**src/rtl/st7735_spi_sink.sv**
```systemverilog
// st7735_spi_sink: display-side receiver for the ST7735 4-wire SPI link.
// Oversamples SCE/RST/D_C/MOSI/SCLK in the clk_24mhz domain, deframes bytes and
// decodes CASET/RASET/RAMWR into RGB565 pixel writes with x/y coordinates.
// Optional feature macro: ST7735_SINK_STATS_EN adds saturating pixel/command counters.
`timescale 1ns/1ps
module st7735_spi_sink #(
  parameter int unsigned WIDTH       = 128,
  parameter int unsigned HEIGHT      = 160,
  parameter int unsigned SYNC_STAGES = 2
) (
  input  logic        clk_24mhz,
  input  logic        rst_n,
  input  logic        SCE,
  input  logic        RST,
  input  logic        D_C,
  input  logic        MOSI,
  input  logic        SCLK,
  output logic        byte_valid,
  output logic [7:0]  byte_data,
  output logic        byte_dc,
  output logic        pix_valid,
  output logic [7:0]  pix_x,
  output logic [7:0]  pix_y,
  output logic [15:0] pix_data,
  output logic        frame_err
`ifdef ST7735_SINK_STATS_EN
  ,
  output logic [23:0] stat_pix_cnt,
  output logic [15:0] stat_cmd_cnt
`endif
);

  localparam logic [7:0] XE_DEF = 8'(WIDTH - 1);
  localparam logic [7:0] YE_DEF = 8'(HEIGHT - 1);

  typedef enum logic [2:0] {
    StIdle,
    StCasetArg,
    StRasetArg,
    StRamwr,
    StIgnore
  } state_t;

  // Synchronizer chain, bit order {SCE, RST, D_C, MOSI, SCLK}; idle levels SCE=1, RST=1
  logic [4:0] sync_q [SYNC_STAGES];
  logic       sce_s, rst_s, dc_s, mosi_s, sclk_s;

  assign sce_s  = sync_q[SYNC_STAGES-1][4];
  assign rst_s  = sync_q[SYNC_STAGES-1][3];
  assign dc_s   = sync_q[SYNC_STAGES-1][2];
  assign mosi_s = sync_q[SYNC_STAGES-1][1];
  assign sclk_s = sync_q[SYNC_STAGES-1][0];

  // Shift link inputs through SYNC_STAGES flops
  always_ff @(posedge clk_24mhz or negedge rst_n) begin
    if (!rst_n) begin
      for (int i = 0; i < int'(SYNC_STAGES); i++) sync_q[i] <= 5'b11000;
    end else begin
      sync_q[0] <= {SCE, RST, D_C, MOSI, SCLK};
      for (int i = 1; i < int'(SYNC_STAGES); i++) sync_q[i] <= sync_q[i-1];
    end
  end

  logic       sclk_prev, sce_prev;
  logic [2:0] bit_cnt;
  logic [7:0] shift_reg;
  logic       done, done_dc;
  logic       hold;  // set by panel reset, released by the next SCE falling edge
  logic       sclk_rise, sce_fall, emit, partial_abort;

  assign sclk_rise     = sclk_s & ~sclk_prev;
  assign sce_fall      = sce_prev & ~sce_s;
  assign emit          = done & ~hold & rst_s;
  assign partial_abort = rst_s & ~hold & sce_s & (bit_cnt != 3'd0);

  // Deserializer: shift on SCLK rises, present the byte one cycle after the 8th rise
  always_ff @(posedge clk_24mhz or negedge rst_n) begin
    if (!rst_n) begin
      sclk_prev  <= 1'b0;
      sce_prev   <= 1'b1;
      bit_cnt    <= 3'd0;
      shift_reg  <= 8'd0;
      done       <= 1'b0;
      done_dc    <= 1'b0;
      hold       <= 1'b0;
      byte_valid <= 1'b0;
      byte_data  <= 8'd0;
      byte_dc    <= 1'b0;
    end else begin
      sclk_prev  <= sclk_s;
      sce_prev   <= sce_s;
      done       <= 1'b0;
      byte_valid <= emit;
      if (emit) begin
        byte_data <= shift_reg;
        byte_dc   <= done_dc;
      end
      if (!rst_s) begin
        hold    <= 1'b1;
        bit_cnt <= 3'd0;
      end else if (hold) begin
        bit_cnt <= 3'd0;
        if (sce_fall) hold <= 1'b0;
      end else if (sce_s) begin
        bit_cnt <= 3'd0;
      end else if (sclk_rise) begin
        shift_reg <= {shift_reg[6:0], mosi_s};
        bit_cnt   <= bit_cnt + 3'd1;
        if (bit_cnt == 3'd7) begin
          done    <= 1'b1;
          done_dc <= dc_s;
        end
      end
    end
  end

  state_t     state;
  logic [1:0] arg_idx;
  logic [7:0] arg_start;
  logic [7:0] xs, xe, ys, ye;
  logic [7:0] cur_x, cur_y;
  logic [7:0] pix_hi;
  logic       pix_odd;

  // Command decoder, window registers, RAMWR cursor and pixel output
  always_ff @(posedge clk_24mhz or negedge rst_n) begin
    if (!rst_n) begin
      state     <= StIdle;
      arg_idx   <= 2'd0;
      arg_start <= 8'd0;
      xs        <= 8'd0;
      xe        <= XE_DEF;
      ys        <= 8'd0;
      ye        <= YE_DEF;
      cur_x     <= 8'd0;
      cur_y     <= 8'd0;
      pix_hi    <= 8'd0;
      pix_odd   <= 1'b0;
      pix_valid <= 1'b0;
      pix_x     <= 8'd0;
      pix_y     <= 8'd0;
      pix_data  <= 16'd0;
      frame_err <= 1'b0;
    end else begin
      pix_valid <= 1'b0;
      if (partial_abort) frame_err <= 1'b1;
      if (!rst_s) begin
        state     <= StIdle;
        arg_idx   <= 2'd0;
        pix_odd   <= 1'b0;
        xs        <= 8'd0;
        xe        <= XE_DEF;
        ys        <= 8'd0;
        ye        <= YE_DEF;
        frame_err <= 1'b0;
      end else if (byte_valid) begin
        if (!byte_dc) begin
          // Any command aborts partial arguments and a dangling high byte
          arg_idx <= 2'd0;
          pix_odd <= 1'b0;
          case (byte_data)
            8'h2A: state <= StCasetArg;
            8'h2B: state <= StRasetArg;
            8'h2C: begin
              state <= StRamwr;
              cur_x <= xs;
              cur_y <= ys;
            end
            8'h01: begin
              state     <= StIdle;
              xs        <= 8'd0;
              xe        <= XE_DEF;
              ys        <= 8'd0;
              ye        <= YE_DEF;
              frame_err <= 1'b0;
            end
            default: state <= StIgnore;
          endcase
        end else begin
          case (state)
            StCasetArg, StRasetArg: begin
              arg_idx <= arg_idx + 2'd1;
              if (arg_idx == 2'd1) arg_start <= byte_data;
              if (arg_idx == 2'd3) begin
                state <= StIdle;
                if (state == StCasetArg) begin
                  xs <= arg_start;
                  xe <= byte_data;
                end else begin
                  ys <= arg_start;
                  ye <= byte_data;
                end
              end
            end
            StRamwr: begin
              if (!pix_odd) begin
                pix_hi  <= byte_data;
                pix_odd <= 1'b1;
              end else begin
                pix_odd   <= 1'b0;
                pix_valid <= 1'b1;
                pix_x     <= cur_x;
                pix_y     <= cur_y;
                pix_data  <= {pix_hi, byte_data};
                if (cur_x == xe) begin
                  cur_x <= xs;
                  cur_y <= (cur_y == ye) ? ys : cur_y + 8'd1;
                end else begin
                  cur_x <= cur_x + 8'd1;
                end
              end
            end
            default: ;
          endcase
        end
      end
    end
  end

`ifdef ST7735_SINK_STATS_EN
  // Saturating activity counters, cleared only by rst_n
  always_ff @(posedge clk_24mhz or negedge rst_n) begin
    if (!rst_n) begin
      stat_pix_cnt <= 24'd0;
      stat_cmd_cnt <= 16'd0;
    end else begin
      if (pix_valid && stat_pix_cnt != 24'hFF_FFFF) stat_pix_cnt <= stat_pix_cnt + 24'd1;
      if (byte_valid && !byte_dc && stat_cmd_cnt != 16'hFFFF) begin
        stat_cmd_cnt <= stat_cmd_cnt + 16'd1;
      end
    end
  end
`endif

endmodule

```
**config.mk**
```make
export PLATFORM = asap7
export DESIGN_NAME = st7735_spi_sink
export DESIGN_NICKNAME = d
export VERILOG_FILES = /design/src/rtl/st7735_spi_sink.sv
export SDC_FILE = /design/constraint.sdc
export NUM_CORES = 1
export LEC_CHECK = 0
export BUFFER_PORTS_ARGS = -buffer_cell BUFx2_ASAP7_75t_R
export CAP_MARGIN = 10
export CELL_PAD_IN_SITES_DETAIL_PLACEMENT = 1
export CELL_PAD_IN_SITES_GLOBAL_PLACEMENT = 2
export CORE_MARGIN = 1.5
export CORE_UTILIZATION = 37
export CORNER = BC
export DETAILED_ROUTE_END_ITERATION = 10
export PLACE_DENSITY_LB_ADDON = 0.25
export RECOVER_POWER = 25
export REMOVE_ABC_BUFFERS = 1
export SKIP_CTS_REPAIR_TIMING = 1
export SLEW_MARGIN = 20
export SYNTH_ARGS = -nofsm -noshare
export SYNTH_HDL_FRONTEND = slang
export SYNTH_SLANG_ARGS = --single-unit
```
**constraint.sdc**
```tcl
# times in ps, capacitances in fF
create_clock -name clk_24mhz -period 210 [get_ports clk_24mhz]
set_input_delay 31.5 -clock clk_24mhz [delete_from_list [all_inputs] [get_ports clk_24mhz]]
set_output_delay 31.5 -clock clk_24mhz [all_outputs]
set_load 10 [all_outputs]
```
==> impl_metrics.json, run 1 <==
{
  "status": "finished with violations",
  "failed_checks": "negative setup slack",
  "fmax_mhz": 4680,
  "fin_nets": 954,
  "num_vias": 7413,
  "worstPathCellList": "BUFx3, NAND3x1, OR5x1, AO222x2, BUFx6f, NAND2x2, OA21x2",
  "wl_per_cell_um": 2.18,
  "synthTopCellsByArea": "DFFASRHQNx1 51%, AOI21x1 4.8%, OA21x2 4.7%",
  "clock_skew_ps": 4.42,
  "cts-root-buf": "BUFx4",
  "whs_endpoint": "sync_q[8]",
  "placed_cells": 1003,
  "grt_max_degree": 43,
  "seq_area_frac_synth_pct": 50.9,
  "hold_viol": 0,
  "ys_warn_count": 1,
  "grt_pass1_wl_um": 3670,
  "synth-compound-area-share_pct": 21.6,
  "wl_m3_um": 1230,
  "synth.most_common_cell": "DFFASRHQNx1",
  "initial_utilization_pct": 37.8,
  "seqCellArea_sq_um": 53.1,
  "cts_sinks": 140,
  "crit_path_end_kind": "flip-flop",
  "synth_comb_area_leader": "compound AO/OA/AOI/OAI gates",
  "yosys.area.top_type": "DFFASRHQNx1",
  "grt_pass1_vias": 6849,
  "m2Wirelength_um": 929,
  "insertion_delay_ps": 64,
  "synthFlopType": "DFFASRHQNx1",
  "drtAntennaViolNets": 0,
  "dp_hpwl_um": 1740,
  "max_stage_delay_ps": 43,
  "comb_power_share_pct": 7.0,
  "drt-initial-drc-count": 199,
  "cp_data_required_time_ps": 258,
  "postSynthAreaPerCell_sq_um": 0.156,
  "cp_num_cells": 7,
  "synthAdderAreaFrac_pct": 0,
  "ys_seq_elements": 140,
  "worstMarginPinSlew_ps": 127,
  "core_region_area_sq_um": 276,
  "clockBufferDepth": 2,
  "gp_congestion": 0.579,
  "cellPowerDensity_nw_per_um2": 13900,
  "syn_area_sq_um": 104,
  "fin_crit_ps": 213,
  "sw_frac_of_total_pct": 32.0,
  "cts_buffers": 17,
  "final_core_util_pct": 47.1,
  "crit_arrival_ps": 262,
  "worstSetupStartpointType": "flip-flop",
  "htreeDepth": 4,
  "crit_type": "flip-flop to flip-flop",
  "peakVddDrop_v": 0.00518,
  "finalWorstSetupSlack_ps": -3.45,
  "path_delay_family": "simple AND/OR/NAND/NOR gates",
  "netlist.area_leader.share_pct": 50.9,
  "instances_no_fill": 1082,
  "gr-usage-all-layers_pct": 7.34,
  "clkTransAtPathRegs_ps": 13,
  "synth-xor-area-share_pct": 3.43,
  "p_sw_uw": 577,
  "r2r_cells": 7,
  "drive_above_1_share_pct": 37.2,
  "reg2reg_from": "byte_data[5]",
  "path_max_fanout": 7,
  "rr_endpoint": "xs[6]",
  "ff2ff_setup_slack_ps": -3,
  "finalCritPeriodShare_pct": 102,
  "ios": 51,
  "rsz0062_at_grt": "yes",
  "ys_async_sr_fraction_pct": 100,
  "crit_buf_inv": 2,
  "num_rows": 61,
  "drv_cap": 0,
  "portBuffers": 50,
  "drc": 0,
  "cts_tree": "built",
  "routed_wl_um": 2360,
  "cell_internal_pwr_uw": 1220,
  "drv_slew": 0,
  "hold_depth": 5,
  "dp_slack_ps": 0.673,
  "worstHoldPathType": "input port to flip-flop",
  "gr-total-overflow": 0,
  "die_w_um": 19.8,
  "n_fill_cell": 1735,
  "wl_m4_um": 140,
  "areaGrowthSynthToFinish_pct": 24.7,
  "firstDrtPassIters": 4,
  "synth_cells": 669,
  "p_leak_uw": 0.0741,
  "relSlewSlack_pct": 60.5,
  "dieHeight_um": 19.8,
  "largest_register": "pix_data",
  "die-area_sq_um": 391,
  "synth_top_cells_by_count": "140 x DFFASRHQNx1, 87 x INVx1, 48 x OA21x2",
  "finalSetupViolCount": 7,
  "synth_cell_type_count": 42,
  "synthSimpleGateAreaFrac_pct": 15.8,
  "num_antenna_cells": 0,
  "crit_slowest_cell": "DFFASRHQNx1",
  "seq_power_share_pct": 38.4,
  "min_from": "RST",
  "via_per_inst": 6.85,
  "multi_input_area_sq_um": 43.2,
  "largest_reg_flops": 16,
  "power_frac_clock_pct": 54.6
}
[per-layer routing]
metal	vias to the layer above	track usage (%)	part of all wire [%]
M7	-	0.159	0.25
M6	2	0	0
M5	2	1.89	2.3
M4	62	1.74	5.9
M3	338	15.3	52
M2	4310	16.7	39
M1	2699	-	-
[cell type report]
type / instances / share of cell area, %
multi-input combinational: 389 / 33.3
tap: 122 / 2.74
tie: 140 / 4.71
clock inverter: 14 / 1.18
clock buffer: 18 / 2.73
timing repair buffer: 171 / 11.5
inverter: 88 / 3.02
sequential: 140 / 40.8
[layout by cell type (no fill, tap or decap), drive strengths merged, types with 16 or more instances in the layout]
master / synthesis / final
BUF: 51 / 189
DFFASRHQN: 140 / 140
TIEHI: 1 / 140
INV: 88 / 101
OA21: 48 / 48
AOI21: 43 / 43
AO21: 42 / 42
AND3: 32 / 32
AND2: 25 / 25
OA211: 25 / 25
NAND2: 24 / 24
NOR2: 22 / 22
XOR2: 21 / 21
OR4: 20 / 20
AOI22: 16 / 16
[worst max-delay path by stage]
stage / startpoint / to
finish: byte_data[5] / xs[6]
global route: byte_data[5] / xs[1]
CTS: byte_dc / byte_dc
detailed placement: cur_y[2] / cur_y[2]
global placement: cur_y[2] / cur_y[2]
floorplan: byte_valid / pix_data[0]
[through the flow]
step / cell area [sq um] / TNS, ps / power [uW] / hold WS, ps
global route: 130 / -58.5 / 1850 / 11.2
floorplan: 106 / -8971 / 771 / 5.71
detailed placement: 120 / 0 / 814 / 31.4
CTS: 125 / -117 / 1790 / -35.4
finish: 130 / -15.6 / 1800 / 13.8
global placement: 120 / 0 / 812 / 31.5
[tightest hold or removal path, delay by kind of cell]
family / cells / cell delay (ps)
buf+inv: 5 / 58
[power groups by stage]
stage          sequential (uW)  combinational, uW  clock (uW)
2_1_floorplan              701               70.0           0
3_3_place_gp               704                107           0
3_5_place_dp               705                109           0
4_1_cts                    690                109         991
5_1_grt                    693                134        1030
6_report                   691                126         984
[logic make-up (layout without fill, tap and decap cells)]
family,count (synthesis),count (layout)
DFF,140,140
xor gates and xnor gates,22,22
and+or+nand+nor,168,168
buffers and inverters,139,291
other,1,140
AOI/OAI and AO/OA,199,199
Note: power is estimated with default switching activity, not from simulation.
==> run 2, diff against run 1 <==
- RECOVER_POWER: 25 -> unset
==> impl_metrics.json, run 2 (synthesis gave the netlist of run 1 again) <==
{
  "fin_crit_ps": 213,
  "dp_hpwl_um": 1740,
  "drtAntennaViolNets": 0,
  "largest_register": "pix_data",
  "m2Wirelength_um": 928,
  "dp_slack_ps": 0.673,
  "largest_reg_flops": 16,
  "fmax_mhz": 4680,
  "via_per_inst": 6.86,
  "worstPathCellList": "BUFx3, NAND3x1, OR5x1, AO222x2, BUFx6f, NAND2x2, OA21x2",
  "finalCritPeriodShare_pct": 102,
  "crit_type": "flip-flop to flip-flop",
  "wl_m3_um": 1230,
  "htreeDepth": 4,
  "num_antenna_cells": 0,
  "drv_cap": 0,
  "status": "finished with violations",
  "drv_slew": 0,
  "finalWorstSetupSlack_ps": -3.45,
  "crit_slowest_cell": "DFFASRHQNx1",
  "drc": 0,
  "portBuffers": 50,
  "hold_viol": 0,
  "peakVddDrop_v": 0.00518,
  "clock_skew_ps": 4.41,
  "grt_pass1_wl_um": 3670,
  "cts_sinks": 140,
  "wl_per_cell_um": 2.18,
  "p_leak_uw": 0.0743,
  "clockBufferDepth": 2,
  "layout_common_cells": "140 x DFFASRHQNx1, 140 x TIEHIx1, 83 x INVx1, 80 x BUFx3, 68 x BUFx2",
  "num_rows": 61,
  "firstDrtPassIters": 4,
  "num_vias": 7423,
  "rsz0062_at_grt": "yes",
  "routed_wl_um": 2360,
  "worstHoldPathType": "input port to async pin",
  "max_stage_delay_ps": 43,
  "worstMarginPinSlew_ps": 75.9,
  "finalSetupViolCount": 7,
  "relSlewSlack_pct": 76.3,
  "gr-total-overflow": 0,
  "dieHeight_um": 19.8,
  "die-area_sq_um": 391,
  "cellPowerDensity_nw_per_um2": 13800,
  "wl_m4_um": 141,
  "failed_checks": "negative setup slack",
  "die_w_um": 19.8,
  "grt_max_degree": 43,
  "gr-usage-all-layers_pct": 7.34,
  "path_max_fanout": 7,
  "cp_data_required_time_ps": 258,
  "ios": 51,
  "fin_nets": 954,
  "core_region_area_sq_um": 276,
  "insertion_delay_ps": 64,
  "areaGrowthSynthToFinish_pct": 24.9,
  "n_fill_cell": 1733,
  "crit_arrival_ps": 262,
  "gp_congestion": 0.579,
  "cts-root-buf": "BUFx4",
  "crit_path_end_kind": "flip-flop",
  "grt_pass1_vias": 6849,
  "worstSetupStartpointType": "flip-flop",
  "clkTransAtPathRegs_ps": 13,
  "initial_utilization_pct": 37.8,
  "drive_above_1_share_pct": 37.2,
  "cts_buffers": 17,
  "fin_tns_setup_ps": -15.5,
  "drt-initial-drc-count": 199,
  "cts_tree": "built"
}
run 2: changes by cell type in the layout (fill, tap and decap cells not counted):
cell / previous run / this run
BUFx2: 73 / 68
BUFx6f: 17 / 19
BUFx3: 77 / 80
run 2: area by class of cell:
class                   count  area [sq um]  area share, %
tie cells                 140          6.12           4.70
well taps                 122          3.56           2.73
multi-input cells         389          43.2           33.2
flip-flops and latches    140          53.1           40.8
inverters                  88          3.92           3.01
repair buffers            171          15.2           11.7
clock buffers              18          3.54           2.72
clock inverters            14          1.53           1.18
run 2: per-stage QoR:
step	cell area [sq um]	instances	hold WS, ps	power, uW	utilization, %
after floorplan	106	757	5.71	771	-
after global placement	120	1003	31.5	812	43.6
after detailed placement	120	1003	31.4	814	43.6
after CTS	125	1035	-35.4	1790	45.4
after global routing	130	1082	9.37	1860	47.2
final	130	1082	11.8	1800	47.2
run 2: final timing paths:
kind                               from        end  slack [ps]  depth (start not counted)
setup / recovery           byte_data[5]      xs[6]          -3                          7
hold / removal                    rst_n      xe[5]          12                          4
setup reg to reg           byte_data[5]      xs[6]          -3                          7
hold reg to reg               sync_q[6]     mosi_s          30                          1
max in group asynchronous         rst_n      ye[7]         129                          5
min in group clk_24mhz              RST  sync_q[8]          14                          5
run 2: critical path: cells and delay by family (launching register included):
kind | cells | cell delay, ps
buffers and inverters | 2 | 39
and+or+nand+nor | 3 | 58
AOI/OAI and AO/OA | 2 | 54
DFF | 1 | 43
run 2: per-layer routing:
layer,up-vias,GRT usage [%],share of wire (%)
M7,-,0.159,0.25
M6,2,0,0
M5,2,1.89,2.4
M4,62,1.74,6.0
M3,343,15.3,52
M2,4315,16.7,39
M1,2699,-,-
run 2: where the power goes:
part	leakage [uW]	internal [uW]	switching [uW]
clock	0.00437	516	467
sequential	0.0148	662	29.6
combinational	0.0551	47.3	80.0
total	0.0743	1230	577
==> run 3, diff against run 2 <==
- CTS_BUF_LIST: unset -> BUFx16f_ASAP7_75t_R
- SLEW_MARGIN: 20 -> unset
==> impl_metrics.json, run 3 (synthesis gave the netlist of run 1 again) <==
{
  "clkTransAtPathRegs_ps": 10,
  "num_vias": 7301,
  "rsz0062_at_grt": "yes",
  "fin_crit_ps": 211,
  "drc": 0,
  "drtAntennaViolNets": 0,
  "cts_tree": "built",
  "num_antenna_cells": 0,
  "failed_checks": "negative hold slack, negative setup slack",
  "finalWorstSetupSlack_ps": -0.529,
  "cts_buffers": 17,
  "finalSetupViolCount": 1,
  "dp_hpwl_um": 1740,
  "dieHeight_um": 19.8,
  "status": "finished with violations",
  "path_delay_family": "simple AND/OR/NAND/NOR gates",
  "clockBufferDepth": 2,
  "placed_cells": 1003,
  "cp_num_cells": 6,
  "num_rows": 61,
  "gp_congestion": 0.579,
  "peakVddDrop_v": 0.00984,
  "worstPathCellList": "AND3x4, AND5x2, AOI21x1, BUFx6f, OR5x1, OA211x2",
  "worstHoldPathType": "input port to async pin",
  "max_stage_delay_ps": 51,
  "fmax_mhz": 4750,
  "fin_nets": 937,
  "gr-total-overflow": 0,
  "busiest_layer": "M2",
  "path_max_fanout": 19,
  "instances_no_fill": 1065,
  "crit_arrival_ps": 249,
  "r2r_cells": 6,
  "finalCritPeriodShare_pct": 100,
  "grt_pass1_wl_um": 3670,
  "core_region_area_sq_um": 276,
  "insertion_delay_ps": 49,
  "cts-root-buf": "BUFx16f",
  "via_per_inst": 6.86,
  "fin_area_sq_um": 130,
  "grtUsagem4_pct": 1.68,
  "drive_above_1_share_pct": 35.2,
  "drv_slew": 0,
  "placed_area_sq_um": 120,
  "gr-usage-all-layers_pct": 7.33,
  "largest_register": "pix_data",
  "die_w_um": 19.8,
  "largest_reg_flops": 16,
  "cp_data_required_time_ps": 248,
  "cellPowerDensity_nw_per_um2": 16300,
  "startpoint": "byte_data[7]",
  "die-area_sq_um": 391,
  "use_m3_pct": 15.4,
  "crit_slowest_cell": "DFFASRHQNx1",
  "clock_skew_ps": 7.83,
  "wl_per_cell_um": 2.22,
  "worstSetupStartpointType": "flip-flop",
  "crit_path_end_kind": "flip-flop",
  "grt_max_degree": 43,
  "hold_viol": 2,
  "firstDrtPassIters": 4,
  "drv_cap": 0,
  "areaGrowthSynthToFinish_pct": 24.9,
  "relSlewSlack_pct": 75.5,
  "initial_utilization_pct": 37.8,
  "whs_ps": -0.802,
  "drt-initial-drc-count": 203,
  "layout_common_cells": "140 x DFFASRHQNx1, 140 x TIEHIx1, 86 x INVx1, 76 x BUFx3, 59 x BUFx2",
  "crit_buf_inv": 1,
  "grt_pass1_vias": 6806,
  "crit_type": "flip-flop to flip-flop",
  "htreeDepth": 4,
  "cts_sinks": 140,
  "worstMarginPinSlew_ps": 78.3,
  "m2_usage_pct": 16.7,
  "ios": 51,
  "reg2reg_from": "byte_data[7]",
  "final_core_util_pct": 47.2,
  "p_leak_uw": 0.0743,
  "portBuffers": 50,
  "routed_wl_um": 2360,
  "n_fill_cell": 1715
}
run 3: area by class of cell:
class / instances / area, sq um / area share (%)
Inverter: 88 / 3.88 / 2.98
Multi-Input combinational cell: 392 / 43.2 / 33.2
Tap cell: 122 / 3.56 / 2.73
Clock inverter: 15 / 1.59 / 1.22
Sequential cell: 140 / 53.1 / 40.7
Timing Repair Buffer: 151 / 13.3 / 10.2
Tie cell: 140 / 6.12 / 4.70
Clock buffer: 17 / 5.45 / 4.19
run 3: metrics by stage:
step | worst slack, ps | TNS (ps) | power, uW
after floorplan | -125 | -8971 | 771
after global placement | 2.46 | 0 | 812
after detailed placement | 0.673 | 0 | 814
after CTS | -6.72 | -90.3 | 2120
after global routing | -4.59 | -13.1 | 2170
final | -0.529 | -0.529 | 2120
run 3: report_power, final:
group,internal [uW],switching [uW]
registers,664,27.4
clock network,785,523
logic,41.0,77.4
run 3: worst paths after layout:
check | end | slack [ps]
setup / recovery | cur_y[0] | -0.5
hold / removal | shift_reg[4] | -0.8
setup reg to reg | cur_y[0] | -0.5
hold reg to reg | mosi_s | 28
max in group asynchronous | ye[7] | 128
min in group clk_24mhz | sync_q[8] | 5
run 3: worst register-to-register path, stage by stage (launching register included):
cell and delay [ps]:
DFFASRHQNx1 51, AND3x4 25, AND5x2 33, AOI21x1 11, BUFx6f 20, OR5x1 33, OA211x2 28
run 3: per-layer routing:
layer	share of wire (%)	wire (um)
M2	40	940
M3	52	1230
M4	5.6	132
M5	2.4	56
M6	0	0
M7	0	0
